===== config.mk =====
export PLATFORM = ihp-sg13g2
export DESIGN_NAME = program_loader
export DESIGN_NICKNAME = d
export VERILOG_FILES = /design/src/rtl/program_loader_pkg.sv /design/src/rtl/program_loader.sv
export SDC_FILE = /design/constraint.sdc
export NUM_CORES = 1
export LEC_CHECK = 0
export BUFFER_PORTS_ARGS = -buffer_cell sg13g2_buf_4
export CORE_ASPECT_RATIO = 0.75
export CORE_MARGIN = 35
export CORE_UTILIZATION = 31
export DETAILED_ROUTE_END_ITERATION = 8
export GPL_TIMING_DRIVEN = 0
export PLACE_DENSITY = 0.46
export SYNTH_ARGS = -nofsm -noshare
export SYNTH_HDL_FRONTEND = slang
export SYNTH_SLANG_ARGS = --single-unit

===== constraint.sdc =====
create_clock -name clk -period 4.01 [get_ports clk]
set_input_delay 0.2005 -clock clk [delete_from_list [all_inputs] [get_ports clk]]
set_output_delay 0.2005 -clock clk [all_outputs]
set_load 0.005 [all_outputs]

===== src/rtl/program_loader_pkg.sv =====
// Shared types and width helpers for the boot-time program loader.
package program_loader_pkg;

    typedef enum logic [2:0] {
        ST_IDLE  = 3'd0,
        ST_LOAD  = 3'd1,
        ST_CHECK = 3'd2,
        ST_RUN   = 3'd3,
        ST_ERROR = 3'd4
    } ld_state_t;

    localparam int DEF_WIDTH_REG = 8;
    localparam int DEF_OPCODE    = 3;

    function automatic int calc_aw(input int width_reg, input int opcode);
        return width_reg - opcode;
    endfunction

    // Checksum is taken modulo 2^width of the data path.
    function automatic int csum_w(input int width_reg);
        return width_reg;
    endfunction

endpackage


===== src/rtl/program_loader.sv =====
// Framed byte-stream loader: header, data bytes, checksum; writes program
// memory from address 0 and releases the CPU only after a clean load.
module program_loader
    import program_loader_pkg::*;
#(
    parameter int WIDTH_REG = DEF_WIDTH_REG,
    parameter int OPCODE    = DEF_OPCODE,
    localparam int AW       = calc_aw(WIDTH_REG, OPCODE)
) (
    input  logic                 clk,
    input  logic                 reset,
    input  logic                 in_valid,
    input  logic [WIDTH_REG-1:0] in_data,
    output logic                 in_ready,
    input  logic                 reload,
    output logic                 mem_wr,
    output logic [AW-1:0]        mem_addr,
    output logic [WIDTH_REG-1:0] mem_data,
    output logic                 cpu_run,
    output logic                 done,
    output logic                 error
);

    localparam int SW = csum_w(WIDTH_REG);

    ld_state_t          r_state;
    ld_state_t          w_next;
    logic [AW-1:0]      r_cnt;
    logic [AW-1:0]      r_last;
    logic [SW-1:0]      r_sum;
    logic               r_wr;
    logic [AW-1:0]      r_addr;
    logic [WIDTH_REG-1:0] r_data;

    logic               w_ready;
    logic               w_xfer;
    logic [SW-1:0]      w_sum_nx;

    assign w_xfer   = in_valid && w_ready;
    assign w_sum_nx = r_sum + SW'(in_data);

    always_ff @(posedge clk or negedge reset) begin
        if (!reset) begin
            r_state <= ST_IDLE;
        end else begin
            r_state <= w_next;
        end
    end

    always_comb begin
        w_next  = r_state;
        w_ready = 1'b0;
        cpu_run = 1'b0;
        done    = 1'b0;
        error   = 1'b0;
        unique case (r_state)
            ST_IDLE: begin
                w_ready = 1'b1;
                if (w_xfer) w_next = ST_LOAD;
            end
            ST_LOAD: begin
                w_ready = 1'b1;
                if (w_xfer && r_cnt == r_last) w_next = ST_CHECK;
            end
            ST_CHECK: begin
                w_ready = 1'b1;
                if (w_xfer) begin
                    w_next = (w_sum_nx == '0) ? ST_RUN : ST_ERROR;
                end
            end
            ST_RUN: begin
                cpu_run = 1'b1;
                done    = 1'b1;
            end
            ST_ERROR: begin
                error = 1'b1;
            end
            default: w_next = ST_IDLE;
        endcase
        // Reload wins over any transfer in the same cycle.
        if (reload) w_next = ST_IDLE;
    end

    always_ff @(posedge clk or negedge reset) begin
        if (!reset) begin
            r_cnt  <= '0;
            r_last <= '0;
            r_sum  <= '0;
            r_wr   <= 1'b0;
            r_addr <= '0;
            r_data <= '0;
        end else begin
            r_wr <= 1'b0;
            if (reload) begin
                r_cnt <= '0;
                r_sum <= '0;
            end else if (w_xfer) begin
                if (r_state == ST_IDLE) begin
                    r_last <= in_data[AW-1:0];
                    r_sum  <= SW'(in_data);
                    r_cnt  <= '0;
                end else if (r_state == ST_LOAD) begin
                    r_wr   <= 1'b1;
                    r_addr <= r_cnt;
                    r_data <= in_data;
                    r_sum  <= w_sum_nx;
                    if (r_cnt != r_last) r_cnt <= r_cnt + 1'b1;
                end
            end
        end
    end

    assign in_ready = w_ready;
    assign mem_wr   = r_wr;
    assign mem_addr = r_addr;
    assign mem_data = r_data;

endmodule


== Word-level counts from Yosys, hierarchy flattened ==
Index checks and enable logic that the tools add are counted.

* Flip-flop bits (word level): 35
* Word-level logic and storage cells: 57

* Add/sub/neg operators: 2
* Equal/unequal tests: 10
* Mux-type cells: 22
* Bitwise operators: 2
* Reduce and logical (&&, ||, !) cells: 14

{| class="wikitable"
|+ Operator list
! operator !! count
|-
| $mux W8 || 4
|-
| $mux W5 || 5
|-
| $mux W3 || 5
|-
| $pmux W3 S4 || 1
|-
| $ne A3 B3 Y1 const B || 3
|-
| $add A8 B8 Y8 || 1
|-
| $logic_not A8 Y1 || 1
|-
| $reduce_and A4 Y1 || 2
|-
| $mux W1 || 7
|-
| $eq A3 B2 Y1 const B || 2
|-
| $reduce_and A3 Y1 || 2
|-
| $reduce_bool A3 Y1 || 2
|-
| $add A5 B1 Y5 const B || 1
|-
| $eq A5 B5 Y1 || 1
|-
| $ne A5 B5 Y1 || 1
|-
| $eq A3 B1 Y1 const B || 1
|-
| $eq A3 B3 Y1 const B || 1
|-
| $logic_not A3 Y1 || 1
|-
| $reduce_or A3 Y1 || 1
|-
| $logic_and A1 B1 Y1 || 2
|-
| $ne A2 B1 Y1 const B || 1
|-
| $not A1 Y1 || 2
|-
| $reduce_and A2 Y1 || 1
|-
| $reduce_bool A2 Y1 || 1
|-
| $reduce_or A2 Y1 || 1
|}

== Depth between registers and ports, before layout ==
Gate-level depths: netlist (run 1).

* Word-level depth: 8
* Mapped depth: 8
* Gate-level depth less buffers: 7

== Worst setup path after synthesis (run 1) ==
OpenSTA, ideal clock, no wires.

* Kind: register to register
* Start: register r_sum[1]
* End: register r_state[2]
* Setup time: 0.119 ns
* Data arrival time: 1.270 ns
* Required time: 3.891 ns
* Setup slack: 2.621 ns
* Cell stages (with the launch flop): 9
* Buffers on the path: 1
* Clock period less this slack: 1.389 ns
* Path through: dfrbpq_1 -> buf_8 -> a21o_1 -> a221oi_1 -> or4_2 -> nand3_1 -> nor3_2 -> mux2_2 -> a21o_1

* Longest elaborated chain between the ends: 6

{| class="wikitable"
|+ Ends and longest elaborated chain
! element !! RTL line !! RTL
|-
| start, declared || program_loader.sv:30 || <nowiki>logic [SW-1:0] r_sum;</nowiki>
|-
| start signal, assigned || program_loader.sv:100 || <nowiki>r_sum <= SW'(in_data);</nowiki>
|-
| start signal, assigned || program_loader.sv:106 || <nowiki>r_sum <= w_sum_nx;</nowiki>
|-
| $add A8 B8 Y8 || program_loader.sv:40 || <nowiki>assign w_sum_nx = r_sum + SW'(in_data);</nowiki>
|-
| $logic_not A8 Y1 || program_loader.sv:68 || <nowiki>w_next = (w_sum_nx == '0) ? ST_RUN : ST_ERROR;</nowiki>
|-
| $mux W3 || program_loader.sv:68 ||
|-
| $mux W3 || program_loader.sv:67 || <nowiki>if (w_xfer) begin</nowiki>
|-
| $pmux W3 S4 || program_loader.sv:56 || <nowiki>unique case (r_state)</nowiki>
|-
| $mux W3 || program_loader.sv:81 || <nowiki>if (reload) w_next = ST_IDLE;</nowiki>
|-
| end signal, assigned || program_loader.sv:46 || <nowiki>r_state <= w_next;</nowiki>
|-
| end, declared || program_loader.sv:26 || <nowiki>ld_state_t r_state;</nowiki>
|}

No other way between the ends. The select of a mux whose other input is x is not followed.
A chain may end at the register's enable or synchronous reset.

== Worst setup path in the final report (run 1) ==
* Start: register r_state[1]
* End: register r_data[7] (netlist: mem_data[7])

* Longest elaborated chain between the ends: 5
* Elaborated cells on any way between the ends: 8

{| class="wikitable"
|+ Ends and longest elaborated chain
! element !! RTL line !! RTL
|-
| $eq A3 B1 Y1, or another cell as far along || program_loader.sv:56, program_loader.sv:102 ||
|-
| $reduce_or A3 Y1 (no line) || -- ||
|-
| $mux W1 || program_loader.sv:56 ||
|-
| $logic_and A1 B1 Y1 || program_loader.sv:39 || <nowiki>assign w_xfer = in_valid && w_ready;</nowiki>
|-
| $reduce_and A4 Y1 (no line) * || -- ||
|-
| end signal, assigned || program_loader.sv:105 || <nowiki>r_data <= in_data;</nowiki>
|-
| end, declared || program_loader.sv:33 || <nowiki>logic [WIDTH_REG-1:0] r_data;</nowiki>
|}

Mark *: on every way between the ends. The rest lies on a longest branch, timed or not.

==> reports/metrics.cfg, run 1 <==
[die]
start_util=0.330
rows=25
die_width_microns=204
ios=30
dieHeight_microns=170
taps=0
core_sq_um=12600
die-area_sq_um=34700

[power_and_ir_drop]
power_density_nw_per_um2=189
p_leak_nw=506
peakVddDrop_mv=0.853

[critical_path]
critical_path.startpoint_type=flop
slowest_stage=dfrbpq_1
crit_chain=nor2_1 > a21oi_1 > buf_1 > or2_1 > buf_2 > buf_1 > buf_1 > buf_1 > nand2_1 > o21ai_1
worstPathArrival_ns=1.97
crit_fanout=8
path_class=flop to flop
path_buf_inv=5
worstReg2RegEnd=mem_data[7]
required_ns=4.10
r2r_cells=10
slowest_delay_ns=0.27
crit_top_cell=buf_1
worstReg2RegStart=r_state[1]
cp_top_family=buffers and inverters
endpoint_kind=flop
regToRegSetupSlack_ns=2.13

[routing]
metal4_length_microns=32
wl_metal3_microns=5420
drt-total-wl_microns=9430
avgViaCountPerCell=6.19
dr.pass1.iters=4
dr.first_iter.drc_count=90
wl_metal2_microns=3980
vias=2060
wire_per_inst_microns=28.3
drc=0
ant_nets=0

[yosys]
yosysWarnings=1
synthTopCellsByArea=dfrbpq_1 (41%), mux2_1 (9.2%), o21ai_1 (7.4%), nor2_1 (4.5%), xor2_1 (3.1%)
synth_top_area_frac=0.412
yosysSeqAreaShare=0.412
synthCells=270
synth_cell_types=33
syn_area_per_cell_sq_um=15.4
syn-num-nets=282
yosysMostFrequentCell=dfrbpq_1
ys.flop_type=dfrbpq_1
synth_area_sq_um=4160
ys_seq_elements=35
synth_area_leader_cell=dfrbpq_1
synth_common_cells=dfrbpq_1 (35), o21ai_1 (34), nor2_1 (26)

[worst_hold_path]
hp-start=reload
min_to=r_sum[0]
min_path_type=input port to flop
min_path_cells=2

[clock_tree]
cts_resized=0
cts_max_path_buffers=2
cts-htree-levels=3
cts_sinks=35
cts-root-buf=buf_4
cts_setup_buffers=0
insertion_delay_ns=0.23
clk_pin_slew_ns=0.05
cts_tree=done
cts_hold_buf=0
cts_buffers=9

[sta]
whs_ns=0.117
setup_slack_ns=2.13
drv_slew=0
post-route-min-period_ns=1.88
maxSlewHeadroom=0.888
worstMarginPinSlew_ns=0.281
clock_skew_ns=0.00654
finalHoldViolations=0
drv_fanout=0
finalCritPeriodShare=0.469
timing.fmax_ghz=0.532
setup_violations=0
fin_setup_tns_ns=0
rsz0062_at_grt=false

[global_route]
grt_pass1_wl_microns=14200
antenna_found_initial=0
use_metal4=0
grtUsagemetal2=0.0682
busiest_layer=Metal3
grt_usage=0.0365
grt_pass1_vias=2139
metal3_usage=0.0763
grt_max_degree=9
grt-ovfl-total=0

[status]
status=finished clean

[place]
post-dp-hpwl_microns=7480
routabilityCongestion=0.489
port_buffers=26
dp_cells=319
pre_cts_ws_ns=2.14

[final_layout]
nets=342
drive_above_1_share=0.141
stdcell_count=333
area_delta_synth_final_pct=16.9
fillers=817
diodes=0

[run]
maxCapViolations=0

[cells in the final DEF, fill, tap and decap left out]
cell type	count
buf_4	36
dfrbpq_1	35
buf_1	34
o21ai_1	34
nor2_1	26
mux2_1	21
inv_1	20
nand2_1	16
a21oi_1	12
and2_1	10
nor3_1	9
xor2_1	9
nand3_1	9
a22oi_1	9
a21o_1	8
xnor2_1	7
nand4_1	7
and3_1	4
a221oi_1	4
or2_1	3
buf_2	3
buf_8	2
or3_1	2
mux2_2	2
nor2b_1	2
nand2b_1	2
or4_1	1
or4_2	1
nor2_2	1
nor3_2	1
nand3b_1	1
or3_2	1
nor4_1	1
[flip-flops by register name, indices dropped and copies added, names as in the netlist]
signal    count
r_sum         8
r_last        5
r_state       3
r_cnt         5
mem_data      8
mem_addr      5
mem_wr        1
[layer usage]
| layer | vias up | share of wire |
|---|---|---|
| Metal3 | 12 | 0.57 |
| Metal4 | 0 | 0.0034 |
| Metal5 | - | 0 |
| Metal1 | 1099 | - |
| Metal2 | 949 | 0.42 |
[where the power goes]
part | internal (mW) | switching [mW]
logic | 0.101 | 0.0969
clock network | 0.0860 | 0.0880
registers | 0.528 | 0.0189
total | 0.714 | 0.204
[stage by stage]
step / util / area, sq um / total power, mW
2_1_floorplan: - / 4160 / 0.673
3_3_place_gp: 0.360 / 4540 / 0.743
3_5_place_dp: 0.373 / 4710 / 0.751
4_1_cts: 0.386 / 4870 / 0.928
5_1_grt: 0.386 / 4870 / 0.961
6_report: 0.386 / 4870 / 0.919
[cells by family after synthesis]
| group | share of synthesized area |
|---|---|
| and+or+nand+nor | 0.209 |
| AOI/OAI and AO/OA | 0.162 |
| DFF | 0.412 |
| buffers and inverters | 0.0601 |
| muxes | 0.101 |
| xor gates and xnor gates | 0.0558 |
[worst max path at each step]
stage | startpoint | endpoint | slack, ns | cells past startpoint
6_report | r_state[1] | mem_data[7] | 2.13 | 10
4_1_cts | r_state[1] | mem_data[7] | 2.11 | 10
5_1_grt | r_state[1] | mem_data[4] | 1.90 | 10
2_1_floorplan | r_sum[1] | r_state[2] | 2.62 | 8
3_5_place_dp | r_state[1] | mem_data[7] | 2.14 | 10
3_3_place_gp | r_state[1] | mem_data[2] | 2.26 | 7
[cell type report]
| cell class | instances | area [sq um] | area share |
|---|---|---|---|
| buffer | 17 | 169 | 0.0347 |
| clock buffer | 9 | 131 | 0.0268 |
| clock inverter | 5 | 27.2 | 0.00559 |
| inverter | 15 | 81.6 | 0.0168 |
| multi-input combinational | 203 | 2200 | 0.452 |
| sequential | 35 | 1710 | 0.352 |
| timing repair buffer | 49 | 544 | 0.112 |
No activity file was read; power rests on OpenSTA's default activity.
==> run 2, diff against run 1 <==
- clock period: 4.01 -> 1.8 ns (I/O delays scaled with it)
==> run 2 against run 1 <==
Against the previous run:
- final area increased by 0.82%
- non-clock buffer count increased by 2
- core utilization increased by 0.32 points
- register-to-register slack got worse by 2.0 ns
- wire length increased by 0.46%
- sequential share of layout area decreased by 0.29 points
- critical path type unchanged
==> reports/metrics.cfg, run 2 (synthesis gave the netlist of run 1 again) <==
[status]
status=finished clean

[power_and_ir_drop]
switching_share=0.222
finalPower_mw=2.05
p_switching_mw=0.457
power_frac_clock=0.190
power_density_nw_per_um2=419
peakVddDrop_mv=2.22
p_int_mw=1.60
seqPwrFrac=0.593
pwr-share-comb=0.217
p_leak_nw=504

[clock_tree]
clk_pin_slew_ns=0.05
insertion_delay_ns=0.23
cts_max_path_buffers=2
cts_buffers=9
cts_tree=done
cts-htree-levels=3
cts_sinks=35
cts-root-buf=buf_4

[routing]
vias=2078
drt-total-wl_microns=9470
ant_nets=0
dr.first_iter.drc_count=58
wire_per_inst_microns=28.3
avgViaCountPerCell=6.20
drc=0
dr.pass1.iters=4

[place]
routabilityCongestion=0.489
post-dp-hpwl_microns=7480
dp_cells=319
pre_cts_ws_ns=-0.0707
port_buffers=26
placed_area_sq_um=4710

[sta]
rsz0062_at_grt=false
drv_fanout=0
setup_violations=0
setup_slack_ns=0.133
timing.fmax_ghz=0.600
finalHoldViolations=0
post-route-min-period_ns=1.67
worstMarginPinSlew_ns=0.285
clock_skew_ns=0.00568
maxSlewHeadroom=0.886
finalCritPeriodShare=0.926
drv_slew=0

[critical_path]
cp-endpoint=r_state[2]
critical_path.startpoint_type=flop
crit_top_cell=a21o_1
worstReg2RegEnd=r_state[2]
worstReg2RegStart=r_sum[1]
regToRegSetupSlack_ns=0.13
required_ns=1.91
slowest_stage=mux2_2
slowest_delay_ns=0.22
critPathLaunch=r_sum[1]
endpoint_kind=flop
worstPathArrival_ns=1.78
path_class=flop to flop
crit_fanout=8
r2r_cells=10
crit_chain=buf_8 > buf_1 > a21o_1 > a221oi_1 > buf_2 > nor2_2 > mux2_1 > nor3_2 > mux2_2 > a21o_1

[global_route]
grt-ovfl-total=0
grt_usage=0.0365
grt_pass1_wl_microns=14200
grt_max_degree=9
antenna_found_initial=0
grt_pass1_vias=2145

[die]
dieHeight_microns=170
die_width_microns=204
ios=30
start_util=0.330
core_sq_um=12600
rows=25
taps=0
die-area_sq_um=34700

[final_layout]
stdcell_count=335
area_delta_synth_final_pct=17.8
utilization=0.389
layout_commonest_cell=buf_4
layout_common_cells=buf_4 (37), dfrbpq_1 (35), o21ai_1 (34), buf_1 (32), nor2_1 (26)
finalInstanceArea_sq_um=4910
nets=344
drive_above_1_share=0.152
diodes=0

[run]
maxCapViolations=0

[worst_hold_path]
min_path_type=input port to flop

[run 2: power by group through the flow]
stage          Combinational (mW)  Sequential, mW  Clock, mW
3_3_place_gp                0.425            1.23          0
5_1_grt                     0.491            1.22      0.430
4_1_cts                     0.447            1.22      0.404
6_report                    0.446            1.22      0.390
2_1_floorplan               0.278            1.22          0
3_5_place_dp                0.442            1.23          0
[run 2: worst max-delay path, delay by kind of cell, from the launching register on]
family / cells / cell delay (ns)
mux: 2 / 0.43
flops: 1 / 0.19
buf+inv: 3 / 0.34
simple gates: 2 / 0.24
compound gates: 3 / 0.36
[run 2: worst min path at each step]
stage	startpoint	endpoint	slack, ns	cells after the start
after floorplan	reload	r_sum[0]	0.14	1
after global placement	reload	r_sum[0]	0.25	2
after detailed placement	reload	r_sum[0]	0.24	2
after CTS	in_valid	r_state[0]	0.05	3
after global routing	in_data[0]	mem_data[0]	0.05	2
final	in_valid	r_state[0]	0.06	3
[run 2: final cells by class]
class	count	area, sq um
plain buffers	17	169
clock buffers	9	131
clock inverters	5	27.2
fillers	815	7700
inverters	15	81.6
multi-input cells	203	2200
flip-flops and latches	35	1710
repair buffers	51	579
[run 2: metrics by stage]
| step | TNS, ns | hold WS, ns |
|---|---|---|
| 2_1_floorplan | 0 | 0.143 |
| 3_3_place_gp | 0 | 0.247 |
| 3_5_place_dp | -0.272 | 0.238 |
| 4_1_cts | 0 | 0.0488 |
| 5_1_grt | 0 | 0.0463 |
| 6_report | 0 | 0.0581 |
[run 2: metal layers]
layer / wire (microns) / global-route usage / vias to the layer above
Metal3: 5410 / 0.0762 / 22
Metal1: - / - / 1103
Metal4: 185 / 0 / 0
Metal5: 0 / 0 / -
Metal2: 3880 / 0.0682 / 953
[run 2: what timing repair did]
item / CTS / global route
resized for setup: 2 / 2
hold buffers: 1 / 0
setup buffers: 0 / 1
pin swaps: 0 / 1
endpoints found under the hold margin: 1 / 0
endpoints found under the setup margin: 4 / 7
==> run 3, diff against run 2 <==
- CTS_BUF_LIST: not set -> sg13g2_buf_8
- SETUP_SLACK_MARGIN: not set -> 0.4
==> run 3 against run 2 <==
Against the previous run:
- critical path depth is the same
- total power is 13% higher
- via count is 2.8% higher
- clock skew decreased by 0.0017 ns
- fmax up 7.6%
- critical path type unchanged
- final area is 5.9% higher
- non-clock buffer count is 12 higher
- register-to-register slack gained 0.12 ns
- largest cell class unchanged
- worst setup slack better by 0.12 ns
- cell count increased by 3.6%
- hold slack better by 0.0097 ns
- sequential power hardly changed
==> reports/metrics.cfg, run 3 (synthesis gave the netlist of run 1 again) <==
[status]
status=finished clean

[routing]
dr.first_iter.drc_count=78
drt-total-wl_microns=9700
wire_per_inst_microns=28.0
vias=2136
avgViaCountPerCell=6.16
dr.pass1.iters=4
wl_metal2_microns=4140
ant_nets=0
drc=0
metal4_length_microns=159
wl_metal3_microns=5400

[sta]
timing.fmax_ghz=0.645
setup_violations=0
post-route-min-period_ns=1.55
whs_ns=0.0678
drv_fanout=0
maxSlewHeadroom=0.894
clock_skew_ns=0.00396
finalCritPeriodShare=0.861
finalHoldViolations=0
worstMarginPinSlew_ns=0.266
drv_slew=0
fin_setup_tns_ns=0
rsz0062_at_grt=true

[critical_path]
crit_fanout=3
worstPathArrival_ns=1.61
path_class=flop to flop
slowest_delay_ns=0.22
crit_chain=buf_8 > buf_16 > a21o_1 > buf_1 > a221oi_1 > nor2_2 > mux2_2 > nand4_1 > mux2_2 > a21o_1
endpoint_kind=flop
critical_path.startpoint_type=flop
slowest_stage=a221oi_1
path_buf_inv=3
required_ns=1.86
cp_top_family=compound AO/OA/AOI/OAI gates

[clock_tree]
cts_sinks=35
cts_buffers=9
cts_tree=done
cts-htree-levels=3
cts_hold_buf=0
insertion_delay_ns=0.17
cts_max_path_buffers=2
clk_pin_slew_ns=0.03
cts-root-buf=buf_8

[global_route]
use_metal4=0
antenna_found_initial=0
metal3_usage=0.0771
busiest_layer=Metal3
grt_usage=0.0379
grtUsagemetal2=0.0735
grt_pass1_vias=2191
grt-ovfl-total=0
grt_pass1_wl_microns=14800
grt_max_degree=9

[place]
port_buffers=26
post-dp-hpwl_microns=7480
routabilityCongestion=0.489

[power_and_ir_drop]
peakVddDrop_mv=4.40
finalPower_mw=2.32
power_density_nw_per_um2=447
p_leak_nw=494

[die]
dieHeight_microns=170
rows=25
ios=30
die-area_sq_um=34700
core_sq_um=12600
die_width_microns=204
taps=0
start_util=0.330

[final_layout]
diodes=0
area_delta_synth_final_pct=24.8
layout_commonest_cell=buf_1
layout_common_cells=buf_1 (35), o21ai_1 (34), dfrbpq_1 (33), buf_4 (29), nor2_1 (24)
nets=356
drive_above_1_share=0.190

[worst_hold_path]
min_path_type=input port to flop

[run]
maxCapViolations=0

## run 3: final timing paths
kind | start | endpoint | slack [ns] | cells past startpoint
max | r_sum[1] | r_state[2] | 0.25 | 10
min | reload | r_sum[0] | 0.07 | 2
max reg2reg | r_sum[1] | r_state[2] | 0.25 | 10
min reg2reg | mem_data[5] | mem_data[5] | 0.28 | 2
max in group asynchronous | reset | mem_wr | 0.83 | 5
min in group asynchronous | reset | r_sum[1] | 0.26 | 2
## run 3: routing by layer
| layer | vias to the layer above | share of wire |
|---|---|---|
| Metal3 | 29 | 0.56 |
| Metal5 | - | 0 |
| Metal4 | 0 | 0.016 |
| Metal2 | 979 | 0.43 |
| Metal1 | 1128 | - |
## run 3: cell type report
| type | instances | area [sq um] |
|---|---|---|
| clock buffers | 9 | 212 |
| fillers | 797 | 7410 |
| repair buffers | 63 | 773 |
| multi-input cells | 203 | 2210 |
| clock inverters | 5 | 27.2 |
| inverters | 15 | 81.6 |
| plain buffers | 17 | 171 |
| flip-flops and latches | 35 | 1720 |
## run 3: per-stage QoR
step	setup slack [ns]	utilization	cell area, sq um	cells
final	0.250	0.412	5200	347
after global routing	0.144	0.412	5200	347
after CTS	0.288	0.406	5120	343
after detailed placement	-0.0707	0.373	4710	319
after global placement	0.0540	0.360	4540	296
after floorplan	0.411	-	4160	270
## run 3: what timing repair did
action | 4_1_cts | 5_1_grt
setup endpoints to repair | 29 | 21
setup buffers | 10 | 4
cloned | 0 | 0
pin swaps | 8 | 5
gates resized for setup | 19 | 9
## run 3: power breakdown
part	internal (mW)	switching, mW
clock	0.375	0.235
combinational	0.263	0.227
sequential	1.18	0.0426
total	1.82	0.504
